$ cat src/rtl/sdp_ram_burst_reader.sv
// Burst read master for a simple dual-port RAM: issues reads, hides the RAM latency, streams words out.
// Optional abort input is enabled by defining SDP_BURST_READER_ABORT_EN.
module sdp_ram_burst_reader #(
    parameter int  RAM_WIDTH       = 64,
    parameter int  RAM_DEPTH       = 512,
    parameter      RAM_PERFORMANCE = "HIGH_PERFORMANCE",
    parameter int  LEN_WIDTH       = 16,
    localparam int AW              = (RAM_DEPTH > 1) ? $clog2(RAM_DEPTH) : 1
) (
    input  logic                 clka,
    input  logic                 rst,
`ifdef SDP_BURST_READER_ABORT_EN
    input  logic                 abort,
`endif
    input  logic                 cmd_valid,
    output logic                 cmd_ready,
    input  logic [AW-1:0]        cmd_addr,
    input  logic [LEN_WIDTH-1:0] cmd_len,
    output logic [AW-1:0]        ram_addrb,
    output logic                 ram_enb,
    output logic                 ram_regceb,
    output logic                 ram_rstb,
    input  logic [RAM_WIDTH-1:0] ram_doutb,
    output logic [RAM_WIDTH-1:0] m_data,
    output logic                 m_valid,
    input  logic                 m_ready,
    output logic                 m_last,
    output logic                 busy,
    output logic                 done
);
    localparam int LAT        = (RAM_PERFORMANCE == "LOW_LATENCY") ? 1 : 2;
    localparam int FIFO_DEPTH = LAT + 2;
    localparam int PW         = $clog2(FIFO_DEPTH);
    localparam int CW         = $clog2(FIFO_DEPTH + 1);

    typedef enum logic [1:0] {IDLE, ISSUE, DRAIN, DONE} state_t;

    state_t                 state_q, state_d;
    logic [AW-1:0]          addr_q, addr_d;
    logic [LEN_WIDTH-1:0]   rem_q, rem_d;
    logic                   cmd_ready_q, cmd_ready_d;
    logic [LAT-1:0]         pipe_vld_q, pipe_vld_d;
    logic [LAT-1:0]         pipe_last_q, pipe_last_d;
    logic [RAM_WIDTH-1:0]   fifo_data_q [FIFO_DEPTH];
    logic [RAM_WIDTH-1:0]   fifo_data_d [FIFO_DEPTH];
    logic [FIFO_DEPTH-1:0]  fifo_last_q, fifo_last_d;
    logic [PW-1:0]          wr_ptr_q, wr_ptr_d, rd_ptr_q, rd_ptr_d;
    logic [CW-1:0]          fifo_count_q, fifo_count_d;

    logic [CW-1:0]          in_flight;
    logic [CW:0]            occupancy, capacity;
    logic                   issue, push, pop, room, abort_hit;

`ifdef SDP_BURST_READER_ABORT_EN
    assign abort_hit = abort && (state_q != IDLE);
`else
    assign abort_hit = 1'b0;
`endif

    always_comb begin
        in_flight = '0;
        for (int i = 0; i < LAT; i++) in_flight = in_flight + CW'(pipe_vld_q[i]);
    end

    // A slot freed by a same-cycle pop can be reused by this cycle's issue.
    assign pop       = (fifo_count_q != '0) && m_ready;
    assign push      = pipe_vld_q[LAT-1];
    assign occupancy = {1'b0, fifo_count_q} + {1'b0, in_flight};
    assign capacity  = (CW+1)'(FIFO_DEPTH) + {{CW{1'b0}}, pop};
    assign room      = occupancy < capacity;

    always_comb begin
        state_d = state_q;
        addr_d  = addr_q;
        rem_d   = rem_q;
        issue   = 1'b0;
        case (state_q)
            IDLE: begin
                if (cmd_valid && cmd_ready_q) begin
                    addr_d  = cmd_addr;
                    rem_d   = cmd_len;
                    state_d = (cmd_len == '0) ? DONE : ISSUE;
                end
            end
            ISSUE: begin
                if (room) begin
                    issue  = 1'b1;
                    addr_d = (addr_q == AW'(RAM_DEPTH - 1)) ? '0 : addr_q + AW'(1);
                    rem_d  = rem_q - LEN_WIDTH'(1);
                    if (rem_q == LEN_WIDTH'(1)) state_d = DRAIN;
                end
            end
            DRAIN: begin
                if (in_flight == '0 && fifo_count_q == '0) state_d = DONE;
            end
            DONE:    state_d = IDLE;
            default: state_d = IDLE;
        endcase
        if (abort_hit) begin
            issue   = 1'b0;
            addr_d  = addr_q;
            rem_d   = rem_q;
            state_d = (state_q == DONE) ? IDLE : DONE;
        end
        cmd_ready_d = (state_d == IDLE);
    end

    // The last flag travels with the read so m_last never depends on counters downstream.
    always_comb begin
        pipe_vld_d     = pipe_vld_q;
        pipe_last_d    = pipe_last_q;
        pipe_vld_d[0]  = issue;
        pipe_last_d[0] = issue && (rem_q == LEN_WIDTH'(1));
        for (int i = 1; i < LAT; i++) begin
            pipe_vld_d[i]  = pipe_vld_q[i-1];
            pipe_last_d[i] = pipe_last_q[i-1];
        end
        if (abort_hit) begin
            pipe_vld_d  = '0;
            pipe_last_d = '0;
        end
    end

    always_comb begin
        fifo_data_d  = fifo_data_q;
        fifo_last_d  = fifo_last_q;
        wr_ptr_d     = wr_ptr_q;
        rd_ptr_d     = rd_ptr_q;
        fifo_count_d = fifo_count_q + CW'(push) - CW'(pop);
        if (push) begin
            fifo_data_d[wr_ptr_q] = ram_doutb;
            fifo_last_d[wr_ptr_q] = pipe_last_q[LAT-1];
            wr_ptr_d = (wr_ptr_q == PW'(FIFO_DEPTH - 1)) ? '0 : wr_ptr_q + PW'(1);
        end
        if (pop) rd_ptr_d = (rd_ptr_q == PW'(FIFO_DEPTH - 1)) ? '0 : rd_ptr_q + PW'(1);
        if (abort_hit) begin
            wr_ptr_d     = '0;
            rd_ptr_d     = '0;
            fifo_count_d = '0;
        end
    end

    always_ff @(posedge clka or posedge rst) begin
        if (rst) begin
            state_q      <= IDLE;
            addr_q       <= '0;
            rem_q        <= '0;
            cmd_ready_q  <= 1'b0;
            pipe_vld_q   <= '0;
            pipe_last_q  <= '0;
            fifo_last_q  <= '0;
            wr_ptr_q     <= '0;
            rd_ptr_q     <= '0;
            fifo_count_q <= '0;
            for (int i = 0; i < FIFO_DEPTH; i++) fifo_data_q[i] <= '0;
        end else begin
            state_q      <= state_d;
            addr_q       <= addr_d;
            rem_q        <= rem_d;
            cmd_ready_q  <= cmd_ready_d;
            pipe_vld_q   <= pipe_vld_d;
            pipe_last_q  <= pipe_last_d;
            fifo_last_q  <= fifo_last_d;
            wr_ptr_q     <= wr_ptr_d;
            rd_ptr_q     <= rd_ptr_d;
            fifo_count_q <= fifo_count_d;
            fifo_data_q  <= fifo_data_d;
        end
    end

    assign cmd_ready  = cmd_ready_q;
    assign ram_addrb  = addr_q;
    assign ram_enb    = issue;
    assign ram_regceb = 1'b1;
    assign ram_rstb   = abort_hit;
    assign m_valid    = (fifo_count_q != '0);
    assign m_data     = fifo_data_q[rd_ptr_q];
    assign m_last     = m_valid && fifo_last_q[rd_ptr_q];
    assign busy       = (state_q != IDLE);
    assign done       = (state_q == DONE);

endmodule
$ cat config.mk
export PLATFORM = ihp-sg13g2
export DESIGN_NAME = sdp_ram_burst_reader
export DESIGN_NICKNAME = d
export VERILOG_FILES = /design/src/rtl/sdp_ram_burst_reader.sv
export SDC_FILE = /design/constraint.sdc
export NUM_CORES = 1
export LEC_CHECK = 0
export BUFFER_PORTS_ARGS = -buffer_cell sg13g2_buf_2
export CAP_MARGIN = 20
export CORE_AREA = 25 25 267 270
export DETAILED_ROUTE_END_ITERATION = 8
export DIE_AREA = 0 0 292 295
export PLACE_DENSITY_LB_ADDON = 0.2
export SKIP_LAST_GASP = 1
export SLEW_MARGIN = 20
export SYNTH_ARGS = -nofsm -noshare
export SYNTH_HDL_FRONTEND = slang
export SYNTH_SLANG_ARGS = --single-unit
export TNS_END_PERCENT = 1
$ cat constraint.sdc
create_clock -name clka -period 7.5 [get_ports clka]
set_clock_uncertainty 0.2 [all_clocks]
set_input_delay 0.75 -clock clka [delete_from_list [all_inputs] [get_ports clka]]
set_output_delay 0.75 -clock clka [all_outputs]
set_load 0.01 [all_outputs]
==> run_results.csv, run 1 <==
group,metric,value,unit
clock_network,cts-buffers-inserted,47,
placed_design,placedCellCount,1155,
setup_path,crit_family,"buffers and inverters",
floorplan,dieHeight,295,µm
clock_network,cts_sinks,299,
final_layout,layout-drive-gt1-share,18.7,%
setup_path,cp-start-kind,"register",
pwr,finalPower,0.00695,W
flow_run,maxCapViolations,0,
timing,final_max_slew_viol_count,0,
routing,wl_metal3,22.6,mm
floorplan,ioPinCount,174,
setup_path,slowest_delay,0.42,ns
logic_synthesis,syn-cell-area,0.0248,mm²
setup_path,crit_top_cell,"buf_1",
timing,min_period,3.12,ns
floorplan,tapCellCount,0,
setup_path,cp_slowest_cell,"buf_1",
clock_network,cts.reportedPaths.clkPinSlew,0.03,ns
setup_path,end_kind,"primary output",
setup_path,cp.depth,5,
placed_design,gp_congestion,0.534,
clock_network,htreeDepth,3,
routing,metal2_length,23.9,mm
floorplan,start_util,42.5,%
routing,wire_per_inst,39.0,µm
grt,grt_pass1_wl,71.3,mm
logic_synthesis,syn_inst,937,
min_path,hp-class,"register to register",
grt,grtUsageTotal,7.11,%
routing,wl,47.0,mm
floorplan,row_count,64,
setup_path,path_cells,"buf_1 > buf_1 > buf_1 > mux4_1 > buf_2",
floorplan,die_area,0.0861,mm²
clock_network,cts_tree,"done",
run_status,status,"finished, final reports clean",
setup_path,worst-r2r-cell-count,8,
pwr,vdd_drop_max,0.00212,V
logic_synthesis,ys_types,36,
routing,highest_layer,"Metal4",
timing,worstMarginPinSlew,0.759,ns
logic_synthesis,synth_nets,1030,
timing,rsz0062_at_grt,"false",
timing,setup_violations,0,
routing,drt-vias-per-instance,7.01,
routing,first_pass_iters,4,
timing,fin_setup_tns,0,ns
setup_path,crit_buf_inv,4,
logic_synthesis,synthSimpleGateAreaFrac,5.24,%
grt,grt_max_degree,9,
setup_path,crit_path_max_fanout,8,
logic_synthesis,synthXorXnorAreaFrac,0.293,%
logic_synthesis,muxShareOfSynthArea,29.1,%
logic_synthesis,synth_compound_area_share,3.17,%
routing,ant_nets,0,
grt,grt_pass1_vias,9570,
logic_synthesis,synth_seq_cells,299,
routing,drc,0,
logic_synthesis,avgSynthCellArea,26.5,µm²
clock_network,ctsLongestPathBuffers,3,
final_layout,antenna_cells,0,
timing,drv_fanout,0,
logic_synthesis,synth_comb_area_leader,"multiplexers",
setup_path,required,6.55,ns
pwr,cellLeakagePower,2090,nW
clock_network,root_buffer,"buf_8",
routing,first_iter_violations,349,
final_layout,layout.nets,1298,
setup_path,cp.arrival,2.17,ns
logic_synthesis,yosysWarnings,1,
routing,route.metal4.wl,519,µm
grt,overflow,0,
placed_design,hpwl,35.6,mm
clock_network,cts_setup_buffers,0,
grt,antenna_found_initial,0,
floorplan,fp.dieW,292,µm
timing,hold_viol,0,
min_path,min_path_cells,0,
pwr,powerDensity,242,mW/mm²
routing,vias,8450,
setup_path,crit_type,"register to primary output",
final_layout,area_delta_synth_final,15.6,%
floorplan,core-area,0.0584,mm²
logic_synthesis,ys_seq_area_share,59.1,%
timing,fmax,321,MHz
timing,finalCritPeriodShare,41.5,%
placed_design,place.port_buffers,171,
clock_network,worstSkewPairLatency,0.31,ns
final_layout,fin_cells,1206,
timing,max_slew_margin,69.7,%
[metal layers]
layer   global-route usage, %  up-vias
Metal1                      -     4313
Metal3                   12.3       71
Metal5                      0        -
Metal2                   16.5     4066
Metal4                      0        0
[path summary, 6_finish.rpt]
check	from	endpoint	slack, ns
worst min-delay path	pipe_vld_q[0]	pipe_vld_q[1]	0.08
worst max register to register	pipe_vld_q[1]	fifo_data_q[218]	4.75
worst min register to register	pipe_vld_q[0]	pipe_vld_q[1]	0.08
min in group asynchronous	rst	fifo_data_q[130]	0.64
max in group asynchronous	rst	fifo_data_q[55]	5.11
worst max-delay path	rd_ptr_q[0]	m_data[39]	4.38
[power breakdown]
part | internal [W] | switching (W)
clock network | 0.000879 | 0.000467
registers | 0.00320 | 0.000276
logic | 0.00127 | 0.000851
[repair_timing]
item / in CTS / in global routing
setup endpoints to repair: 0 / 0
hold buffers: 1 / 0
hold endpoints to repair: 1 / 0
resized for setup: 0 / 0
[per-stage QoR]
stage / worst slack, ns / utilization (%) / instance area, µm² / hold WS [ns]
floorplan: 1.30 / - / 24800 / -0.0164
global placement: 4.67 / 45.5 / 26600 / -0.0123
global route: 4.17 / 49.1 / 28700 / 0.103
CTS: 4.28 / 49.1 / 28700 / 0.0916
detailed placement: 4.64 / 45.5 / 26600 / -0.0121
finish: 4.38 / 49.1 / 28700 / 0.0835
[worst reg2reg max path: stages (launching register included)]
cell and delay, ns:
dfrbpq_1 0.17, inv_1 0.08, nor3_1 0.62, buf_1 0.36, buf_1 0.27, buf_1 0.29, buf_1 0.23, buf_1 0.22
mux2_1 0.20
[cells by family after synthesis]
kind of cell / count (synthesis)
AO/OA/AOI/OAI: 75
XOR/XNOR: 5
buffers and inverters: 94
flip-flops: 299
multiplexers: 326
other: 2
AND/OR/NAND/NOR: 136
[cells in the final DEF (no fill, tap or decap), types with 11 or more instances in the layout]
cell and instances:
nor2_1 22, a21o_1 11, nor3_1 23, mux2_1 261
inv_1 16, mux4_1 65, nor4_1 14, dfrbpq_1 299
buf_2 171, a21oi_1 18, nand2_1 17, buf_16 41
buf_1 125, o21ai_1 28
[area by class of cell]
class / count / area (µm²)
Timing Repair Buffer: 297 / 2470
Tie cell: 2 / 14.5
Sequential cell: 299 / 14600
Multi-Input combinational cell: 542 / 9370
Fill cell: 3117 / 29700
Inverter: 16 / 87.1
Clock buffer: 50 / 2070
[registers in the layout, indices dropped and copies added (netlist names)]
name          count
cmd_ready         1
fifo_count_q      3
fifo_data_q     256
fifo_last_q       4
pipe_last_q       2
pipe_vld_q        2
ram_addrb         9
rd_ptr_q          2
rem_q            16
state_q           2
wr_ptr_q          2
[Yosys cell counts]
| master | instances | share of area, % |
|---|---|---|
| a21o_1 | 11 | 0.56 |
| a21oi_1 | 18 | 0.66 |
| a21oi_2 | 1 | 0.059 |
| a221oi_1 | 8 | 0.47 |
| a22oi_1 | 9 | 0.39 |
| and2_1 | 9 | 0.33 |
| and3_1 | 6 | 0.31 |
| and4_1 | 2 | 0.12 |
| buf_1 | 53 | 1.6 |
| buf_2 | 18 | 0.66 |
| buf_4 | 4 | 0.23 |
| buf_8 | 3 | 0.29 |
| dfrbpq_1 | 299 | 59 |
| inv_1 | 16 | 0.35 |
| mux2_1 | 261 | 19 |
| mux4_1 | 65 | 10 |
| nand2_1 | 17 | 0.50 |
| nand2_2 | 1 | 0.044 |
| nand2b_1 | 9 | 0.33 |
| nand3_1 | 9 | 0.33 |
| nand3b_1 | 4 | 0.20 |
| nand4_1 | 6 | 0.26 |
| nor2_1 | 22 | 0.64 |
| nor2b_1 | 4 | 0.15 |
| nor3_1 | 23 | 0.84 |
| nor3_2 | 1 | 0.066 |
| nor4_1 | 14 | 0.61 |
| nor4_2 | 2 | 0.18 |
| o21ai_1 | 28 | 1.0 |
| or2_1 | 3 | 0.11 |
| or3_1 | 2 | 0.10 |
| or4_1 | 2 | 0.12 |
| tiehi | 1 | 0.029 |
| tielo | 1 | 0.029 |
| xnor2_1 | 4 | 0.23 |
| xor2_1 | 1 | 0.059 |
Note: power is estimated with default switching activity, not from simulation.
==> run 2, diff against run 1 <==
==> constraint.sdc (replaced) <==
create_clock -name clka -period 3.2 [get_ports clka]
set_clock_uncertainty 0.2 [all_clocks]
set_input_delay 0.32 -clock clka [delete_from_list [all_inputs] [get_ports clka]]
set_output_delay 0.32 -clock clka [all_outputs]
set_load 0.01 [all_outputs]
==> run_results.csv, run 2 (same netlist as run 1, synthesis figures left out) <==
group,metric,value,unit
floorplan,tapCellCount,0,
routing,wire_per_inst,37.6,µm
final_layout,antenna_cells,0,
placed_design,gp_congestion,0.534,
final_layout,seq_area,0.0146,mm²
pwr,cellLeakagePower,2050,nW
final_layout,layout.nets,1340,
run_status,status,"finished, final reports clean",
min_path,hp-class,"input pin to register",
setup_path,crit_top_cell,"buf_1",
setup_path,end_kind,"primary output",
floorplan,fp.dieW,292,µm
timing,drv_fanout,0,
pwr,vdd_drop_max,0.00800,V
clock_network,cts_tree,"done",
final_layout,largest_register_ffs,256,
routing,drc,0,
timing,min_period,2.15,ns
grt,grt_pass1_wl,71.2,mm
floorplan,core-area,0.0584,mm²
timing,fmax,465,MHz
setup_path,cp_slowest_cell,"buf_1",
floorplan,start_util,42.5,%
placed_design,hpwl,35.4,mm
final_layout,final_cell_mix,"dfrbpq_1, mux2_1, buf_2, buf_1, mux4_1",
setup_path,required,2.68,ns
placed_design,place.port_buffers,171,
setup_path,crit_type,"register to primary output",
final_layout,area_delta_synth_final,18.1,%
grt,grtUsageTotal,7.12,%
grt,antenna_found_initial,0,
timing,setup_violations,0,
routing,wl,47.0,mm
timing,final_max_slew_viol_count,0,
grt,overflow,0,
flow_run,maxCapViolations,0,
setup_path,cp.arrival,1.63,ns
final_layout,top_register,"fifo_data_q",
clock_network,worstSkewPairLatency,0.31,ns
clock_network,cts_sinks,299,
clock_network,cts.reportedPaths.clkPinSlew,0.03,ns
setup_path,path_cells,"buf_1 > buf_1 > mux4_1 > buf_2",
timing,finalCritPeriodShare,67.2,%
final_layout,fillers,3101,
timing,worstMarginPinSlew,0.517,ns
clock_network,cts-buffers-inserted,47,
timing,hold_slack,0.0337,ns
routing,ant_nets,0,
clock_network,ctsLongestPathBuffers,3,
floorplan,row_count,64,
floorplan,ioPinCount,174,
setup_path,crit_family,"buffers and inverters",
final_layout,mostFrequentLayoutCell,"dfrbpq_1",
setup_path,cp-start-kind,"register",
clock_network,htreeDepth,3,
setup_path,crit_buf_inv,3,
floorplan,dieHeight,295,µm
grt,grt_max_degree,9,
timing,max_slew_margin,79.4,%
pwr,powerDensity,556,mW/mm²
floorplan,die_area,0.0861,mm²
routing,drt-vias-per-instance,6.78,
timing,hold_viol,0,
grt,grt_pass1_vias,9586,
clock_network,root_buffer,"buf_8",
timing,rsz0062_at_grt,"false",
final_layout,layout-drive-gt1-share,19.1,%
setup_path,crit_path_max_fanout,8,
routing,first_pass_iters,4,
setup_path,slowest_delay,0.36,ns
routing,first_iter_violations,395,
routing,vias,8464,
final_layout,multi_input_area,0.00937,mm²
timing,fin_setup_tns,0,ns
[run 2: routing by layer]
metal	up-vias	routed length (µm)	share of wire [%]	global-route usage, %
Metal1	4401	-	-	-
Metal3	52	22100	47	12.1
Metal2	4011	24700	52	16.8
Metal5	-	0	0	0
Metal4	0	202	0.43	0
[run 2: worst paths after layout]
kind	startpoint	end	slack (ns)	depth (start not counted)
worst min-delay path	ram_doutb[7]	fifo_data_q[135]	0.03	2
worst max register to register	pipe_vld_q[1]	fifo_data_q[210]	1.17	6
max in group asynchronous	rst	fifo_data_q[34]	1.85	6
worst min register to register	pipe_vld_q[0]	pipe_vld_q[1]	0.07	0
worst max-delay path	rd_ptr_q[0]	m_data[8]	1.05	4
min in group asynchronous	rst	fifo_data_q[81]	0.22	3
[run 2: cell type report]
type / instances / share of cell area, %
Inverter: 16 / 0.316
Tie cell: 2 / 0.0496
Multi-Input combinational cell: 542 / 32.0
Timing Repair Buffer: 339 / 10.6
Clock buffer: 50 / 7.08
Sequential cell: 299 / 50.0
[run 2: timing repair]
| item | CTS | global route |
|---|---|---|
| hold buffers | 26 | 7 |
| hold endpoints to repair | 60 | 10 |
| setup buffers | 0 | 0 |
| endpoints found under the setup margin | 0 | 0 |
| resized for setup | 0 | 0 |
[run 2: report_power, final]
part	internal (W)	switching (W)
logic	0.00301	0.00197
registers	0.00751	0.000655
clock network	0.00206	0.00108
[run 2: per-stage QoR]
step | cell area [µm²] | cells | power, W | util, % | setup WS, ns
CTS | 29200 | 1241 | 0.0165 | 49.9 | 0.941
floorplan | 24800 | 937 | 0.0117 | - | 1.17
global placement | 26700 | 1165 | 0.0133 | 45.7 | 1.19
finish | 29300 | 1248 | 0.0163 | 50.1 | 1.05
detailed placement | 26700 | 1165 | 0.0133 | 45.7 | 1.14
global route | 29300 | 1248 | 0.0171 | 50.1 | 0.879
==> run 3, diff against run 2 <==
==> constraint.sdc (replaced) <==
create_clock -name clka -period 1.9 [get_ports clka]
set_clock_uncertainty 0.2 [all_clocks]
set_input_delay 0.19 -clock clka [delete_from_list [all_inputs] [get_ports clka]]
set_output_delay 0.19 -clock clka [all_outputs]
set_load 0.01 [all_outputs]
==> run_results.csv, run 3 (same netlist as run 1, synthesis figures left out) <==
group,metric,value,unit
run_status,status,"finished, final reports clean",
clock_network,cts.reportedPaths.clkPinSlew,0.03,ns
clock_network,root_buffer,"buf_8",
routing,wl,48.0,mm
setup_path,r2r_start,"fifo_count_q[0]",
timing,hold_slack,0.0183,ns
grt,grt_max_degree,9,
final_layout,largest_register_ffs,256,
final_layout,mostFrequentLayoutCell,"dfrbpq_1",
final_layout,layout-drive-gt1-share,19.4,%
routing,ant_nets,0,
placed_design,place.port_buffers,171,
setup_path,r2r_end,"rem_q[8]",
pwr,swShare,22.9,%
clock_network,cts-buffers-inserted,47,
pwr,clkPwrFrac,19.1,%
pwr,vdd_drop_max,0.00625,V
pwr,powerDensity,908,mW/mm²
clock_network,cts_sinks,299,
timing,final_max_slew_viol_count,0,
setup_path,crit_top_cell,"buf_2",
timing,finalCritPeriodShare,95.0,%
setup_path,path_cells,"buf_2 > buf_1 > mux4_1 > buf_2",
floorplan,row_count,64,
pwr,pwr-share-comb,31.3,%
setup_path,crit_type,"register to primary output",
clock_network,ctsLongestPathBuffers,3,
final_layout,fin_cells,1333,
routing,drt-vias-per-instance,6.55,
floorplan,core-area,0.0584,mm²
pwr,p_int,0.0214,W
routing,drc,0,
timing,rsz0062_at_grt,"true",
clock_network,cts_tree,"done",
timing,hold_viol,0,
final_layout,area_delta_synth_final,23.2,%
timing,max_slew_margin,85.4,%
routing,wire_per_inst,36.0,µm
timing,fmax,554,MHz
grt,grt_pass1_vias,9934,
setup_path,end_kind,"primary output",
clock_network,worstSkewPairLatency,0.31,ns
routing,vias,8726,
routing,first_pass_iters,4,
grt,overflow,0,
clock_network,htreeDepth,3,
pwr,p_seq_share,49.5,%
final_layout,antenna_cells,0,
placed_design,placedCellCount,1188,
timing,setup_violations,0,
setup_path,cp.arrival,1.42,ns
setup_path,cp-start-kind,"register",
grt,grtUsageTotal,7.27,%
pwr,cellLeakagePower,2000,nW
flow_run,maxCapViolations,0,
floorplan,fp.dieW,292,µm
setup_path,required,1.51,ns
placed_design,hpwl,35.5,mm
floorplan,die_area,0.0861,mm²
placed_design,gp_congestion,0.529,
setup_path,slowest_delay,0.31,ns
final_layout,top_register,"fifo_data_q",
timing,min_period,1.81,ns
floorplan,dieHeight,295,µm
setup_path,cp_slowest_cell,"buf_1",
routing,first_iter_violations,472,
timing,setup_slack,0.0945,ns
timing,worstMarginPinSlew,0.367,ns
setup_path,crit_path_max_fanout,6,
floorplan,ioPinCount,174,
pwr,p_switching,0.00636,W
setup_path,worst-r2r-cell-count,9,
floorplan,tapCellCount,0,
min_path,hp-class,"input pin to asynchronous set/reset pin",
pwr,finalPower,0.0277,W
grt,antenna_found_initial,0,
final_layout,layout.nets,1425,
timing,drv_fanout,0,
placed_design,place_ws,0.178,ns
grt,grt_pass1_wl,73.3,mm
final_layout,final_cell_mix,"dfrbpq_1, mux2_1, buf_2, buf_1, dlygate4sd3_1",
setup_path,rrSetupSlack,0.29,ns
floorplan,start_util,42.5,%
-- run 3: timing repair --
action / 4_1_cts / 5_1_grt
endpoints found under the hold margin: 287 / 0
hold buffers: 92 / 0
pin swaps: 0 / 1
setup buffers: 0 / 3
gates resized for setup: 1 / 0
endpoints found under the setup margin: 1 / 10
-- run 3: worst max-delay path, delay by kind of cell, from the launching register on --
kind / cells / cell delay [ns]
DFF: 1 / 0.21
muxes: 1 / 0.31
buffers and inverters: 3 / 0.58
-- run 3: through the flow --
| stage | setup TNS (ns) | util, % | cell area, µm² |
|---|---|---|---|
| 2_1_floorplan | 0 | - | 24800 |
| 3_3_place_gp | 0 | 46.1 | 27000 |
| 3_5_place_dp | 0 | 46.1 | 27000 |
| 4_1_cts | 0 | 52.3 | 30500 |
| 5_1_grt | -0.254 | 52.3 | 30600 |
| 6_report | 0 | 52.3 | 30600 |
-- run 3: worst max-delay path by stage --
stage | from | end | cells past startpoint
floorplan | m_ready | ram_addrb[6] | 10
global placement | m_ready | rem_q[8] | 8
detailed placement | m_ready | rem_q[5] | 8
CTS | rd_ptr_q[0] | m_data[22] | 5
global route | rd_ptr_q[0] | m_data[22] | 5
finish | rd_ptr_q[0] | m_data[18] | 4
-- run 3: power by group through the flow --
stage	Combinational (W)	Sequential, W	Clock, W
after detailed placement	0.00870	0.0138	0
after global placement	0.00864	0.0138	0
final	0.00869	0.0137	0.00531
after global routing	0.00945	0.0140	0.00559
after CTS	0.00886	0.0138	0.00536
after floorplan	0.00626	0.0133	0
-- run 3: layer usage --
metal	vias to the layer above	wire length [µm]	track usage, %
Metal1	4568	-	-
Metal2	4108	25400	17.3
Metal3	50	22200	12.3
Metal4	0	381	0.0252
Metal5	-	0	0
-- run 3: area by class of cell --
| type | count | area, µm² |
|---|---|---|
| tie | 2 | 14.5 |
| inverter | 16 | 99.8 |
| sequential | 299 | 14600 |
| timing repair buffer | 424 | 4350 |
| fill | 3025 | 27900 |
| clock buffer | 50 | 2070 |
| multi-input combinational | 542 | 9370 |
